$ cat src/rtl/ecc_scrub_controller.sv
// Background SEC-DED scrubber and single-port RAM arbiter: walks every address, rewrites
// single-bit-corrected words and logs error counts. Optional error IRQ: SCRUB_ERR_IRQ_EN.
module ecc_scrub_controller #(
  parameter int DATA_BITS    = 64,
  parameter int ADDR_BITS    = 10,
  parameter int DEPTH        = 1024,
  parameter int INTERVAL     = 4096,
  parameter int PIPE_LATENCY = 2,
  parameter int COUNT_BITS   = 16
) (
  input  logic                  clk,
  input  logic                  rst_n,
  input  logic                  scrub_enable,
  input  logic                  host_req,
  input  logic                  host_we,
  input  logic [ADDR_BITS-1:0]  host_addr,
  output logic                  host_grant,
  output logic                  ram_en,
  output logic                  ram_we,
  output logic [ADDR_BITS-1:0]  ram_addr,
  output logic                  ram_wsel_scrub,
  input  logic                  dec_valid,
  input  logic [DATA_BITS-1:0]  dec_data,
  input  logic                  dec_correctable,
  input  logic                  dec_uncorrectable,
  output logic                  enc_valid,
  output logic [DATA_BITS-1:0]  enc_data,
  input  logic                  enc_out_valid,
  output logic                  busy,
  output logic                  pass_done,
  output logic [COUNT_BITS-1:0] corr_count,
  output logic [COUNT_BITS-1:0] uncorr_count,
  output logic [ADDR_BITS-1:0]  last_err_addr
`ifdef SCRUB_ERR_IRQ_EN
  ,
  input  logic                  irq_clear,
  output logic                  err_irq
`endif
);

  localparam int TIMER_BITS = (INTERVAL > 1) ? $clog2(INTERVAL) : 1;
  localparam int WAIT_BITS  = $clog2(PIPE_LATENCY + 1);

  localparam logic [TIMER_BITS-1:0] TIMER_LAST = TIMER_BITS'(INTERVAL - 1);
  localparam logic [TIMER_BITS-1:0] TIMER_ONE  = TIMER_BITS'(1);
  localparam logic [WAIT_BITS-1:0]  WAIT_LAST  = WAIT_BITS'(PIPE_LATENCY);
  localparam logic [WAIT_BITS-1:0]  WAIT_ONE   = WAIT_BITS'(1);
  localparam logic [ADDR_BITS-1:0]  ADDR_LAST  = ADDR_BITS'(DEPTH - 1);
  localparam logic [ADDR_BITS-1:0]  ADDR_ONE   = ADDR_BITS'(1);
  localparam logic [COUNT_BITS-1:0] COUNT_ONE  = COUNT_BITS'(1);

  typedef enum logic [2:0] {
    S_IDLE,
    S_ARB,
    S_RDWAIT,
    S_ENCWAIT,
    S_NEXT
  } state_t;

  state_t                state_q, state_d;
  logic [TIMER_BITS-1:0] timer_q;
  logic [WAIT_BITS-1:0]  wait_q;
  logic [ADDR_BITS-1:0]  addr_q;
  logic                  issue_rd;
  logic                  log_corr;
  logic                  log_uncorr;

  // NOTE: every signal written here gets a default first, so no path can infer a latch.
  always_comb begin
    state_d        = state_q;
    host_grant     = 1'b0;
    ram_en         = 1'b0;
    ram_we         = 1'b0;
    ram_addr       = '0;
    ram_wsel_scrub = 1'b0;
    enc_valid      = 1'b0;
    enc_data       = '0;
    busy           = 1'b0;
    pass_done      = 1'b0;
    issue_rd       = 1'b0;
    log_corr       = 1'b0;
    log_uncorr     = 1'b0;

    case (state_q)
      S_IDLE: begin
        host_grant = host_req;
        if (scrub_enable && timer_q == TIMER_LAST) state_d = S_ARB;
      end
      S_ARB: begin
        host_grant = host_req;
        if (!host_req) begin
          issue_rd = 1'b1;
          ram_en   = 1'b1;
          ram_addr = addr_q;
          state_d  = S_RDWAIT;
        end
      end
      S_RDWAIT: begin
        busy = 1'b1;
        // Only the cycle matching our own read is ours; other decoder results belong to the host.
        if (wait_q == WAIT_LAST) begin
          if (!dec_valid || dec_uncorrectable) begin
            log_uncorr = 1'b1;
            state_d    = S_NEXT;
          end else if (dec_correctable) begin
            log_corr  = 1'b1;
            enc_valid = 1'b1;
            enc_data  = dec_data;
            state_d   = S_ENCWAIT;
          end else begin
            state_d = S_NEXT;
          end
        end
      end
      S_ENCWAIT: begin
        busy = 1'b1;
        if (enc_out_valid) begin
          ram_en         = 1'b1;
          ram_we         = 1'b1;
          ram_wsel_scrub = 1'b1;
          ram_addr       = addr_q;
          state_d        = S_NEXT;
        end
      end
      S_NEXT: begin
        busy      = 1'b1;
        pass_done = (addr_q == ADDR_LAST);
        state_d   = S_IDLE;
      end
      default: state_d = S_IDLE;
    endcase

    // Grant is only possible in IDLE/ARB, where the scrub side is not driving the port.
    if (host_grant) begin
      ram_en   = 1'b1;
      ram_we   = host_we;
      ram_addr = host_addr;
    end
  end

  // NOTE: sequential state uses non-blocking assignments so every register samples pre-edge values.
  always_ff @(posedge clk or negedge rst_n) begin
    if (!rst_n) begin
      state_q <= S_IDLE;
      timer_q <= '0;
      wait_q  <= '0;
      addr_q  <= '0;
    end else begin
      state_q <= state_d;

      if (state_q == S_IDLE && scrub_enable && timer_q != TIMER_LAST)
        timer_q <= timer_q + TIMER_ONE;
      else
        timer_q <= '0;

      if (issue_rd)
        wait_q <= WAIT_ONE;
      else if (state_q == S_RDWAIT && wait_q != WAIT_LAST)
        wait_q <= wait_q + WAIT_ONE;

      if (state_q == S_NEXT)
        addr_q <= (addr_q == ADDR_LAST) ? '0 : addr_q + ADDR_ONE;
    end
  end

  always_ff @(posedge clk or negedge rst_n) begin
    if (!rst_n) begin
      corr_count    <= '0;
      uncorr_count  <= '0;
      last_err_addr <= '0;
    end else begin
      if (log_corr && corr_count != '1)     corr_count   <= corr_count + COUNT_ONE;
      if (log_uncorr && uncorr_count != '1) uncorr_count <= uncorr_count + COUNT_ONE;
      if (log_corr || log_uncorr)           last_err_addr <= addr_q;
    end
  end

`ifdef SCRUB_ERR_IRQ_EN
  always_ff @(posedge clk or negedge rst_n) begin
    if (!rst_n)                       err_irq <= 1'b0;
    else if (log_corr || log_uncorr)  err_irq <= 1'b1;
    else if (irq_clear)               err_irq <= 1'b0;
  end
`endif

endmodule

$ cat config.mk
export PLATFORM = ihp-sg13g2
export DESIGN_NAME = ecc_scrub_controller
export DESIGN_NICKNAME = d
export VERILOG_FILES = /design/src/rtl/ecc_scrub_controller.sv
export SDC_FILE = /design/constraint.sdc
export NUM_CORES = 1
export LEC_CHECK = 0
export BUFFER_PORTS_ARGS = -buffer_cell sg13g2_buf_4
export CAP_MARGIN = 20
export CELL_PAD_IN_SITES_DETAIL_PLACEMENT = 2
export CELL_PAD_IN_SITES_GLOBAL_PLACEMENT = 2
export CORE_AREA = 20 20 181 184
export CTS_BUF_LIST = sg13g2_buf_4 sg13g2_buf_8
export CTS_CLUSTER_DIAMETER = 150
export DETAILED_ROUTE_END_ITERATION = 16
export DIE_AREA = 0 0 201 204
export PLACE_DENSITY_LB_ADDON = 0.1
export SLEW_MARGIN = 20
export SYNTH_ARGS = -nofsm -noshare
export SYNTH_HDL_FRONTEND = slang
export SYNTH_SLANG_ARGS = --single-unit
$ cat constraint.sdc
create_clock -name clk -period 1.4 [get_ports clk]
set_input_delay 0.28 -clock clk [delete_from_list [all_inputs] [get_ports clk]]
set_output_delay 0.28 -clock clk [all_outputs]
set_load 0.01 [all_outputs]
$ cat ihp-sg13g2_excerpts/config.mk
# From ihp-sg13g2/config.mk (excerpt)
# A value set with ?= is a default, which the design's own settings replace.
export DONT_USE_CELLS += \
sg13g2_lgcp_1 \
sg13g2_sighold \
sg13g2_slgcp_1 \
sg13g2_dfrbp_2
export IO_PLACER_V ?= Metal2
export IO_PLACER_H ?= Metal3
export MIN_ROUTING_LAYER    ?= Metal2
export MAX_ROUTING_LAYER    ?= Metal5
$ cat ihp-sg13g2_excerpts/tech.lef
# From ihp-sg13g2/lef/sg13g2_tech.lef (excerpt)
LAYER Metal2
  TYPE ROUTING ;
  DIRECTION VERTICAL ;
  PITCH 0.48 ;
  WIDTH 0.20 ;
END Metal2
LAYER Metal3
  TYPE ROUTING ;
  DIRECTION HORIZONTAL ;
  PITCH 0.42 ;
  WIDTH 0.20 ;
END Metal3
LAYER Metal4
  TYPE ROUTING ;
  DIRECTION VERTICAL ;
  PITCH 0.48 ;
  WIDTH 0.20 ;
END Metal4
LAYER Metal5
  TYPE ROUTING ;
  DIRECTION HORIZONTAL ;
  PITCH 0.42 ;
  WIDTH 0.20 ;
END Metal5
# From ihp-sg13g2/lef/sg13g2_stdcell.lef (excerpt)
SITE CoreSite
  CLASS CORE ;
  SIZE 0.48 BY 3.78 ;
END CoreSite
$ cat ihp-sg13g2_excerpts/setRC.tcl
# From ihp-sg13g2/setRC.tcl (excerpt)
# kohm/um and pF/um, for estimates until the routed wires are extracted.
set_layer_rc -layer Metal2 -resistance 2.53519E-03 -capacitance 1.69121E-04
set_layer_rc -layer Metal3 -resistance 1.54329E-03 -capacitance 1.82832E-04
set_layer_rc -layer Metal4 -resistance 6.31424E-04 -capacitance 1.66454E-04
set_layer_rc -layer Metal5 -resistance 6.84051E-04 -capacitance 8.57431E-05
set_wire_rc -signal -resistance 2.07259E-03 -capacitance 1.73072E-04
set_wire_rc -clock -resistance 2.48603E-03 -capacitance 1.44812E-04
$ cat ihp-sg13g2_excerpts/cells.lib
/* Excerpt of the cell library that the flow read, with its values unchanged. It holds, for a
   selection of cell families, the type with the most instances after synthesis of the first run. It
   also covers part of the worst setup path after synthesis of the first run. Delay tables are given
   for some arcs of that path. Everything else is left out. */
/* ihp-sg13g2/lib/sg13g2_stdcell_typ_1p20V_25C.lib */
library (sg13g2_stdcell_typ_1p20V_25C) {
  delay_model : table_lookup;
  capacitive_load_unit (1,pf);
  leakage_power_unit : "1pW";
  time_unit : "1ns";
  voltage_unit : "1V";
  nom_temperature : 25;
  nom_voltage : 1.2;
  operating_conditions (sg13g2_stdcell_typ_1p20V_25C) {
    process : 1;
    temperature : 25;
    voltage : 1.2;
  }
  lu_table_template (TIMING_DELAY_7x7ds1) {
    variable_1 : input_net_transition;
    variable_2 : total_output_net_capacitance;
  }
  cell (sg13g2_and2_1) {
    area : 9.072;
    cell_leakage_power : 137.61;
    pin (X) {
      direction : "output";
      function : "(A*B)";
    }
    pin (A) {
      direction : "input";
      capacitance : 0.00254256;
    }
    pin (B) {
      direction : "input";
      capacitance : 0.00253612;
    }
  }
  cell (sg13g2_buf_2) {
    area : 9.072;
    pin (X) {
      direction : "output";
      function : "A";
      timing () {
        related_pin : "A";
        timing_sense : positive_unate;
        timing_type : combinational;
        cell_rise (TIMING_DELAY_7x7ds1) {
          index_1 ("0.0186, 0.0966, 0.174, 0.3294, 0.6408, 1.263, 2.5074");
          index_2 ("0.001, 0.0468, 0.078, 0.1296, 0.216, 0.36, 0.6");
          values ( \
            "0.0560683, 0.126202, 0.169967, 0.241918, 0.362315, 0.562233, 0.895548", \
            "0.0935084, 0.164723, 0.20844, 0.280341, 0.400506, 0.601202, 0.934418", \
            "0.117733, 0.190429, 0.234213, 0.306203, 0.42641, 0.626761, 0.960431", \
            "0.152792, 0.229717, 0.272788, 0.344359, 0.46425, 0.664215, 0.997503", \
            "0.200937, 0.287749, 0.330368, 0.401223, 0.520785, 0.719891, 1.05289", \
            "0.26609, 0.368462, 0.411913, 0.48229, 0.601108, 0.800279, 1.13212", \
            "0.354724, 0.48041, 0.528316, 0.600564, 0.719995, 0.917843, 1.24889" \
          );
        }
      }
    }
    pin (A) {
      direction : "input";
      capacitance : 0.00261926;
    }
  }
  cell (sg13g2_dfrbpq_1) {
    area : 48.9888;
    cell_leakage_power : 510.516;
    pin (Q) {
      direction : "output";
      function : "IQ";
    }
    pin (CLK) {
      direction : "input";
      capacitance : 0.00276968;
    }
    pin (D) {
      direction : "input";
      capacitance : 0.00141962;
    }
    pin (RESET_B) {
      direction : "input";
      capacitance : 0.00508666;
    }
    ff (IQ,IQN) {
      clear : "RESET_B'";
      clocked_on : "CLK";
      next_state : "D";
    }
  }
  cell (sg13g2_inv_1) {
    area : 5.4432;
    cell_leakage_power : 63.0032;
    pin (Y) {
      direction : "output";
      function : "!(A)";
      timing () {
        related_pin : "A";
        timing_sense : negative_unate;
        timing_type : combinational;
        cell_rise (TIMING_DELAY_7x7ds1) {
          index_1 ("0.0186, 0.0966, 0.174, 0.3294, 0.6408, 1.263, 2.5074");
          index_2 ("0.001, 0.0234, 0.039, 0.0648, 0.108, 0.18, 0.3");
          values ( \
            "0.0205647, 0.0848969, 0.128137, 0.199515, 0.318905, 0.518173, 0.849492", \
            "0.0398334, 0.127379, 0.172342, 0.243951, 0.363448, 0.563548, 0.894211", \
            "0.0494593, 0.16103, 0.211237, 0.285953, 0.405855, 0.604919, 0.93662", \
            "0.06145, 0.213087, 0.276414, 0.363301, 0.491278, 0.693125, 1.02497", \
            "0.0755205, 0.288689, 0.374069, 0.487653, 0.64212, 0.86334, 1.20383", \
            "0.0904964, 0.386189, 0.508826, 0.663145, 0.869187, 1.1435, 1.52963", \
            "0.103076, 0.507299, 0.680755, 0.904929, 1.19043, 1.56201, 2.05537" \
          );
        }
      }
    }
    pin (A) {
      direction : "input";
      capacitance : 0.00286745;
    }
  }
  cell (sg13g2_nor2_1) {
    area : 7.2576;
    cell_leakage_power : 82.9235;
    pin (Y) {
      direction : "output";
      function : "!(A+B)";
    }
    pin (A) {
      direction : "input";
      capacitance : 0.00304068;
    }
    pin (B) {
      direction : "input";
      capacitance : 0.00291906;
    }
  }
  cell (sg13g2_xnor2_1) {
    area : 14.5152;
    cell_leakage_power : 194.767;
    pin (Y) {
      direction : "output";
      function : "!(A^B)";
    }
    pin (A) {
      direction : "input";
      capacitance : 0.00562179;
    }
    pin (B) {
      direction : "input";
      capacitance : 0.00508831;
    }
  }
}
; Use of the excerpt's cells after synthesis of the first run
[synth_cell_usage]
columns = cell, n, total_area_um2
row1 = dfrbpq_1, 69, 3380.2
row2 = and2_1, 69, 626.0
row3 = nor2_1, 35, 254.0
row4 = inv_1, 20, 108.9
row5 = xnor2_1, 19, 275.8
row6 = buf_2, 8, 72.6
row7 = other types (23), 174, 1930.0
row8 = all cells, 394, 6647.5

; Cell delays on the worst setup path before layout of the first run
; OpenSTA, ideal clock, no wires.
[synth_path_start]
path_kind = input to output
port_arrival_ns = 0.2800
[synth_arcs]
columns = cell, pins, edges, input_transition_ns, output_load_pF, arc_delay_ns, out_arrival_ns
row1 = nand2b_1, A_N->Y, fall->fall, 0.0000, 0.0117, 0.1008, 0.3808
row2 = or4_1, A->X, fall->fall, 0.0802, 0.0026, 0.2131, 0.5940
row3 = buf_2, A->X, fall->fall, 0.0408, 0.0206, 0.0978, 0.6918
row4 = inv_1, A->Y, fall->rise, 0.0446, 0.0129, 0.0654, 0.7572
row5 = buf_2, A->X, rise->rise, 0.0639, 0.0266, 0.1174, 0.8745
row6 = buf_2, A->X, rise->rise, 0.0658, 0.0259, 0.1172, 0.9917
row7 = and2_1, B->X, rise->rise, 0.0646, 0.0100, 0.1169, 1.1087
[synth_capture]
arrival_ns = 1.1087
required_time_ns = 1.1200
setup_slack_ns = 0.0113

==> metrics.txt, run 1 <==
status=finished with violations; failing checks=max-fanout violations, negative setup slack; Tapcell Cnt=0; critical path fanouts, max=6; I/O Pins=a little over 200; Final Max Tran Viols=0; most used routing layer=Metal2; Final #Nets=~760; clock skew=slightly above 0.003 ns; vias per inst=roughly 5.4; Rel. slew slack=0.892; Starting Density=0.260; power density over the cells=slightly below 400 nW/um^2; worst vdd ir=around 4400 uV; Post-Route Setup TNS=-5.47 ns; # Max-Cap Violations=0; ANT nets after route=0; Post-Route WL=22.8 mm; n_diodes=0; Final WS setup=-0.102 ns; placed standard-cell area=10100 sq um; routed length on Metal3=a little over 8 mm; initial antenna violation count=0; die width=around 200 microns; Hold WS=0.263 ns; critical path class=register to output port; Yosys warnings=1; DP Wirelength=19.0 mm; clk sinks=slightly below 70; Final Cycle Share=1.07; post-synthesis cell area=between 6000 and 7000 sq um; Leakage=around 990 nW; fin area=11500 sq um; Setup Viol. Count Final=76; count of hold-fix buffers inserted at cts=0; Mean Syn Cell Area=between 15 and 20 sq um; post-synth top area share=0.508; first-pass GRT wire length=between 30 and 40 mm; cell taking the most area after synthesis=dfrbpq_1; root buffer cell=buf_8; DR WL/cell=about 33 microns; Seq/Total Area, Yosys=0.508; GR Util Metal2=0.209; Synth cell types=29; Num CTS Buffers=17; gpl congestion=about 0.53; Die Y=around 200 microns; die area=between 40000 and 50000 sq um; Clock Latency Late Sink=~0.23 ns; syn_nets=about 480; CORE AREA=about 26000 sq um; # fillers=around 1600; RSZ-0062 raised after global routing=yes; DR pass1 iterations=4; GRT Overall Usage=0.0739; CTS tree=built; row count=42; Area Overhead vs Synth=73.3%; Max Fclk=~670 MHz; Worst Max-Slew Pin Slew=0.272 ns; list of most frequent post-synthesis cells=and2_1 (69), dfrbpq_1 (69), nor2_1 (35), inv_1 (20), xnor2_1 (19); pins over their fanout limit=1; Global Route Metal4 Usage=0; First DRT Iteration DRCs=around 140; Overflow after GRT=0; share of cells above drive strength 1=0.401; endpoints failing hold=0; GR Util Metal3=0.0977; Synth area leaders=dfrbpq_1 (51%), and2_1 (9.4%), xnor2_1 (4.1%); vias in the first global route=between 4000 and 5000; CP Launch Type=register; endpoint class of the critical path=output port; Min-Delay Path Class=primary input to async pin; largest net degree at the start of global routing=17; prevailing post-synth register cell=dfrbpq_1; port buffer count=~210; Via Count=3721; DR WL Metal4=~110 microns; htree depth=4; Finished Core Util=0.451; Synth Register Bits=between 60 and 70; Metal2 Wirelength=~15 mm; Worst EP arrival=about 1.2 ns; fin crit period=1.50 ns; Req. time, crit path=~1.1 ns; DRC errors left=0; Syn Inst Count=about 390; Max clock buf depth=2; clk slew on worst S/H paths=around 0.030 ns
==> power by group <==
| part | switching (W) | total [W] | internal [W] |
|---|---|---|---|
| logic | 0.000130 | 0.000341 | 0.000211 |
| registers | 0.0000213 | 0.00272 | 0.00270 |
| clock network | 0.000566 | 0.00147 | 0.000905 |
==> final cells by class <==
class                           instances  area (sq um)  share of cell area
Clock inverter                         11          59.9             0.00520
Sequential cell                        69          3380               0.294
Clock buffer                           17           401              0.0348
Timing Repair Buffer                  278          4490               0.390
Inverter                               20           116              0.0101
Multi-Input combinational cell        290          3070               0.266
==> cell families after synthesis <==
| logic type | synth area share |
|---|---|
| compound gates | 0.0578 |
| xor+xnor | 0.0721 |
| buf+inv | 0.0360 |
| flops | 0.508 |
| mux | 0.0382 |
| simple gates | 0.287 |
==> timing repair <==
| item | 4_1_cts | 5_1_grt |
|---|---|---|
| pin swaps | 5 | 60 |
| endpoints found under the setup margin | 78 | 92 |
| setup buffers | 8 | 3 |
| gates resized for setup | 29 | 79 |
==> per-stage QoR <==
stage | std cells | worst slack (ns) | power [W]
final | 685 | -0.102 | 0.00453
after global routing | 685 | -0.195 | 0.00469
after CTS | 683 | -0.118 | 0.00456
after detailed placement | 647 | -0.201 | 0.00307
after global placement | 647 | -0.143 | 0.00306
after floorplan | 394 | 0.0113 | 0.00282
==> flip-flops by register name (all words and copies together), names as in the netlist <==
signal	flops
last_err_addr	10
state_q	3
timer_q	12
corr_count	16
uncorr_count	16
addr_q	10
wait_q	2
==> path summary, 6_finish.rpt <==
check	to	cells after the start	start	slack (ns)
max in group asynchronous	uncorr_count[15]	3	rst_n	0.72
min in group clk	uncorr_count[9]	1	uncorr_count[9]	0.29
setup / recovery	enc_data[39]	7	state_q[2]	-0.10
hold reg to reg	uncorr_count[9]	1	uncorr_count[9]	0.29
setup reg to reg	corr_count[6]	7	state_q[2]	0.08
hold / removal	timer_q[9]	1	rst_n	0.26
==> per-layer routing <==
metal / share of wire / vias up
Metal4: 0.0049 / 0
Metal2: 0.64 / 1747
Metal5: 0 / -
Metal3: 0.35 / 16
Metal1: - / 1958
==> critical path, stage by stage, from the launching register on <==
cell      delay [ns]
dfrbpq_2        0.18
nand2b_2        0.11
or4_1           0.27
inv_4           0.08
buf_16          0.09
buf_2           0.07
and2_2          0.11
buf_8           0.08
==> layout by cell type, fill, tap and decap left out, drive strengths merged <==
master,n
or2,4
xnor2,19
buf,295
nand4,16
and2,69
nor2,35
nor2b,8
dfrbpq,69
a22oi,13
a21oi,17
inv,31
mux2,14
or4,2
nor3,7
o21ai,7
a21o,2
and3,6
nand3,18
or3,1
xor2,14
nor4,5
nand2b,10
nand2,16
and4,7
(Power assumes the default switching activity.)
==> run 2: changes to the inputs <==
--- a/config.mk
+++ b/config.mk
@@ -7,13 +7,13 @@
 export LEC_CHECK = 0
 export BUFFER_PORTS_ARGS = -buffer_cell sg13g2_buf_4
 export CAP_MARGIN = 20
-export CELL_PAD_IN_SITES_DETAIL_PLACEMENT = 2
-export CELL_PAD_IN_SITES_GLOBAL_PLACEMENT = 2
-export CORE_AREA = 20 20 181 184
+export CELL_PAD_IN_SITES_DETAIL_PLACEMENT = 0
+export CELL_PAD_IN_SITES_GLOBAL_PLACEMENT = 1
+export CORE_AREA = 20 20 163 166
 export CTS_BUF_LIST = sg13g2_buf_4 sg13g2_buf_8
 export CTS_CLUSTER_DIAMETER = 150
 export DETAILED_ROUTE_END_ITERATION = 16
-export DIE_AREA = 0 0 201 204
+export DIE_AREA = 0 0 183 186
 export PLACE_DENSITY_LB_ADDON = 0.1
 export SLEW_MARGIN = 20
 export SYNTH_ARGS = -nofsm -noshare
==> run 2 against run 1 <==
The flow still finishes with violations (max-fanout violations, negative setup slack); clock-buffer cell count did not move; clock power barely moved; total power fell by 0.64%; combinational power fell by 8.2%; utilization rose by 13 points; sequential share of layout area fell by 0.054 points; clock skew barely moved; highest routed layer unchanged; global-route usage rose by 0.33 points; largest cell class unchanged; sequential power barely moved; critical endpoint is now enc_data[50].
==> metrics.txt, run 2 (same netlist as run 1, synthesis figures left out) <==
status=finished with violations; failing checks=max-fanout violations, negative setup slack; most common cell after layout, fill and taps aside=buf_4; die width=183 microns (-9.0%); clk sinks=69 (unchanged); largest net degree at the start of global routing=17 (unchanged); die area=34000 sq um (-17%); fin crit period=1.47 ns (-0.0304 ns); DR WL Metal4=247 microns (+120%); Num CTS Buffers=17 (unchanged); initial antenna violation count=0 (unchanged); # Max-Cap Violations=0 (unchanged); ANT nets after route=0 (unchanged); Setup Viol. Count Final=61 (-20%); htree depth=4 (unchanged); Starting Density=0.333 (+0.0730); power density over the cells=390 nW/um^2 (-0.87%); RSZ-0062 raised after global routing=yes; worst vdd ir=14200 uV (+220%); row count=37 (-12%); first-pass GRT wire length=28.7 mm (-13%); endpoint class of the critical path=output port; Metal2 Wirelength=12.6 mm (-13%); n_diodes=0 (unchanged); fin area=11500 sq um (+0.24%); Max Fclk=679 MHz (+2.1%); endpoints failing hold=0 (unchanged); DRC errors left=0 (unchanged); root buffer cell=buf_8; I/O Pins=206 (unchanged); top flop regs=corr_count x16, uncorr_count x16, timer_q x12; Final #Nets=756 (-0.40%); DR WL/cell=29.0 microns (-13%); gpl congestion=0.520 (-1.7%); Worst EP arrival=1.19 ns (-0.03 ns); Worst Max-Slew Pin Slew=0.283 ns (+0.0110 ns); port buffer count=205 (unchanged); vias in the first global route=3858 (-7.7%); Rel. slew slack=0.887 (-0.00440); GRT Overall Usage=0.0772 (+0.00330); clock skew=0.00272 ns (-0.000398 ns); Final WS setup=-0.0721 ns (+0.0304 ns); pins over their fanout limit=1 (unchanged); Via Count=3642 (-2.1%); DP Wirelength=16.4 mm (-14%); First DRT Iteration DRCs=161 (+14%); share of cells above drive strength 1=0.403 (+0.00177); Final Cycle Share=1.05 (-0.0217); Overflow after GRT=0 (unchanged); post-placement setup slack=-0.134 ns (+0.0670 ns); critical path class=register to output port; CORE AREA=19900 sq um (-22%); vias per inst=5.34 (-1.7%); Leakage=647 nW (-34%); Req. time, crit path=1.12 ns (about the same); clk slew on worst S/H paths=0.03 ns (about the same); most frequent cells in the layout=buf_4 (144), buf_8 (89), dfrbpq_1 (67); Clock Latency Late Sink=0.22 ns (about the same); Die Y=186 microns (-8.8%); Post-Route WL=19.8 mm (-13%); Final Max Tran Viols=0 (unchanged); CTS tree=built; CP Launch Type=register; critical path fanouts, max=8 (+2); Finished Core Util=0.579 (+0.128); Max clock buf depth=2 (unchanged); routed length on Metal3=6.91 mm (-14%); Area Overhead vs Synth=73.7%; placed standard-cell area=10100 sq um (-0.41%); Tapcell Cnt=0 (unchanged); DR pass1 iterations=4 (unchanged); Min-Delay Path Class=primary input to async pin
run 2: layout make-up:
class                           count  area [sq um]
Clock inverter                     11          59.9
Sequential cell                    69          3380
Inverter                           20           114
Multi-Input combinational cell    290          3090
Timing Repair Buffer              275          4500
Clock buffer                       17           401
Fill cell                        1086          8390
run 2: where the power goes:
| part | internal (W) | total (W) | switching (W) |
|---|---|---|---|
| sequential | 0.00270 | 0.00272 | 0.0000240 |
| combinational | 0.000195 | 0.000313 | 0.000118 |
| clock | 0.000905 | 0.00147 | 0.000561 |
run 2: path summary, 6_finish.rpt:
check	startpoint	end	slack (ns)	cells after the start
worst max register to register	state_q[2]	addr_q[7]	0.06	10
max in group asynchronous	rst_n	corr_count[13]	0.72	3
min in group clk	scrub_enable	timer_q[6]	0.27	3
worst min-delay path	rst_n	addr_q[6]	0.26	1
worst max-delay path	state_q[2]	enc_data[50]	-0.07	7
worst min register to register	uncorr_count[9]	uncorr_count[9]	0.29	1
run 2: per-layer routing:
metal,part of all wire,track usage,up-vias
Metal1,-,-,1960
Metal2,0.64,0.222,1639
Metal3,0.35,0.102,43
Metal4,0.012,0,0
Metal5,0,0,-
run 2: metrics by stage:
stage / std cells / hold WS, ns / total power, W / TNS (ns)
2_1_floorplan: 394 / 0.279 / 0.00282 / 0
3_3_place_gp: 646 / 0.282 / 0.00305 / -4.44
3_5_place_dp: 646 / 0.288 / 0.00306 / -5.69
4_1_cts: 681 / 0.248 / 0.00455 / -3.69
5_1_grt: 682 / 0.245 / 0.00465 / -8.78
6_report: 682 / 0.262 / 0.00451 / -3.30
run 2: critical path, stage by stage (launching register included):
cell      delay (ns)
dfrbpq_2        0.19
nand2b_2        0.10
or4_1           0.26
inv_4           0.07
buf_16          0.09
buf_16          0.07
and2_1          0.09
buf_4           0.09
run 2: what timing repair did:
| item | CTS | global route |
|---|---|---|
| gates resized for setup | 90 | 26 |
| setup buffers | 7 | 2 |
| pin swaps | 63 | 9 |
| endpoints found under the setup margin | 78 | 83 |
| hold buffers | 0 | 0 |
==> run 3: changes to the inputs <==
--- a/config.mk
+++ b/config.mk
@@ -5,15 +5,15 @@
 export SDC_FILE = /design/constraint.sdc
 export NUM_CORES = 1
 export LEC_CHECK = 0
-export BUFFER_PORTS_ARGS = -buffer_cell sg13g2_buf_4
 export CAP_MARGIN = 20
 export CELL_PAD_IN_SITES_DETAIL_PLACEMENT = 0
 export CELL_PAD_IN_SITES_GLOBAL_PLACEMENT = 1
-export CORE_AREA = 20 20 163 166
+export CORE_AREA = 20 20 150 153
 export CTS_BUF_LIST = sg13g2_buf_4 sg13g2_buf_8
 export CTS_CLUSTER_DIAMETER = 150
 export DETAILED_ROUTE_END_ITERATION = 16
-export DIE_AREA = 0 0 183 186
+export DIE_AREA = 0 0 170 173
+export DONT_BUFFER_PORTS = 1
 export PLACE_DENSITY_LB_ADDON = 0.1
 export SLEW_MARGIN = 20
 export SYNTH_ARGS = -nofsm -noshare
==> run 3 against run 2 <==
The flow still finishes with violations (max-fanout violations, negative setup slack); sequential power about the same; sequential share of layout area increased by 11 points; cell count decreased by 29%; clock power about the same; fmax decreased by 13%; flip-flop and latch count unchanged; cell area decreased by 28%; largest cell class is now flip-flops and latches; largest power group unchanged.
==> metrics.txt, run 3 (same netlist as run 1, synthesis figures left out) <==
Post-Route WL=16.7 mm (-16%); clk sinks=69 (unchanged); Clock Latency Late Sink=0.34 ns (+0.12 ns); DP Wirelength=12.9 mm (-21%); Rel. slew slack=0.867 (-0.0200); root buffer cell=buf_4; CTS tree=built; initial antenna violation count=0 (unchanged); Final #Nets=557 (-26%); die width=170 microns (-7.1%); DRC errors left=0 (unchanged); Num CTS Buffers=17 (unchanged); Max clock buf depth=2 (unchanged); status=finished with violations; first-pass GRT wire length=24.1 mm (-16%); port buffer count=0 (-100%); Overflow after GRT=0 (unchanged); share of cells above drive strength 1=0.280 (-0.124); count of hold-fix buffers inserted at cts=0 (unchanged); fin crit period=1.70 ns (+0.223 ns); CP Launch Type=register; Worst Max-Slew Pin Slew=0.333 ns (+0.0502 ns); placed standard-cell area=7070 sq um (-30%); gpl congestion=0.523 (+0.52%); Final Cycle Share=1.21 (+0.160); n_diodes=0 (unchanged); DR WL/cell=34.5 microns (+19%); DR pass1 iterations=4 (unchanged); clk slew on worst S/H paths=0.03 ns (about the same); most common cell after layout, fill and taps aside=dfrbpq_1; critical path class=register to output port; First DRT Iteration DRCs=110 (-32%); RSZ-0062 raised after global routing=yes; Die Y=173 microns (-7.0%); largest net degree at the start of global routing=70 (+53); top flop regs=corr_count x16, uncorr_count x16, timer_q x12; worst vdd ir=10800 uV (-24%); # Max-Cap Violations=0 (unchanged); row count=34 (-8.1%); fin area=8340 sq um (-28%); Starting Density=0.399 (+0.0657); clock skew=0.00400 ns (+0.00128 ns); CORE AREA=16700 sq um (-16%); Area Overhead vs Synth=25.5%; Via Count=2969 (-18%); Worst EP arrival=1.42 ns (+0.23 ns); pins over their fanout limit=1 (unchanged); endpoints failing hold=0 (unchanged); Max Fclk=590 MHz (-13%); failing checks=max-fanout violations, negative setup slack; ANT nets after route=0 (unchanged); most frequent cells in the layout=dfrbpq_1 (68), and2_2 (60), buf_1 (47); critical path fanouts, max=8 (unchanged); Final WS setup=-0.296 ns (-0.223 ns); Req. time, crit path=1.12 ns (about the same); Tapcell Cnt=0 (unchanged); GRT Overall Usage=0.0750 (-0.00219); Min-Delay Path Class=primary input to async pin; vias in the first global route=3080 (-20%); Power Total=0.00431 W (-4.3%); R2R depth=12 (+2); I/O Pins=206 (unchanged); vias per inst=6.15 (+15%); Leakage=584 nW (-9.7%); Setup Viol. Count Final=66 (+8.2%); Final Max Tran Viols=0 (unchanged); endpoint class of the critical path=output port; htree depth=4 (unchanged); die area=29400 sq um (-14%); power density over the cells=517 nW/um^2 (+32%)
==> run 3: power breakdown <==
group	total (W)	internal [W]	switching, W
Combinational	0.000140	0.0000667	0.0000730
Sequential	0.00272	0.00270	0.0000219
Clock	0.00145	0.000884	0.000568
==> run 3: worst paths after layout <==
path                            start             to  slack (ns)
hold / removal                  rst_n      addr_q[4]        0.05
min in group clk             host_req     state_q[1]        0.14
setup reg to reg           state_q[0]  corr_count[2]        0.04
max in group asynchronous       rst_n  corr_count[5]        1.30
hold reg to reg             addr_q[7]      addr_q[7]        0.32
setup / recovery           state_q[0]   enc_data[19]       -0.30
==> run 3: what timing repair did <==
| action | 4_1_cts | 5_1_grt |
|---|---|---|
| setup buffers | 18 | 12 |
| gates resized for setup | 96 | 39 |
| setup endpoints to repair | 82 | 92 |
| pin swaps | 45 | 20 |
==> run 3: routing by layer <==
metal / global-route usage / wire, microns / vias to the layer above
Metal5: 0 / 7 / -
Metal4: 0 / 130 / 2
Metal1: - / - / 1556
Metal2: 0.206 / 10300 / 1389
Metal3: 0.105 / 6240 / 22
==> run 3: worst max-delay path: stages (launching register included) <==
cell and delay, ns:
dfrbpq_1 0.17, nand2b_1 0.10, or4_1 0.25, inv_2 0.06
buf_8 0.08, buf_16 0.06, buf_16 0.06, buf_16 0.06
buf_16 0.06, buf_16 0.06, and2_2 0.11
==> run 3: layout make-up <==
class / count / area [sq um]
fillers: 936 / 8310
flip-flops and latches: 69 / 3380
multi-input cells: 290 / 3200
repair buffers: 76 / 1180
clock buffers: 17 / 392
inverters: 20 / 129
clock inverters: 11 / 59.9
==> run 3: per-stage QoR <==
step	hold slack, ns	TNS [ns]	setup WS [ns]	instances	util
after CTS	0.0656	-16.55	-0.327	475	0.479
after floorplan	0.279	0	0.0113	394	-
final	0.0477	-15.76	-0.296	483	0.501
after global routing	0.0266	-23.52	-0.397	483	0.501
after detailed placement	0.308	-8.08	-0.266	429	0.424
after global placement	0.306	-6.16	-0.219	429	0.424
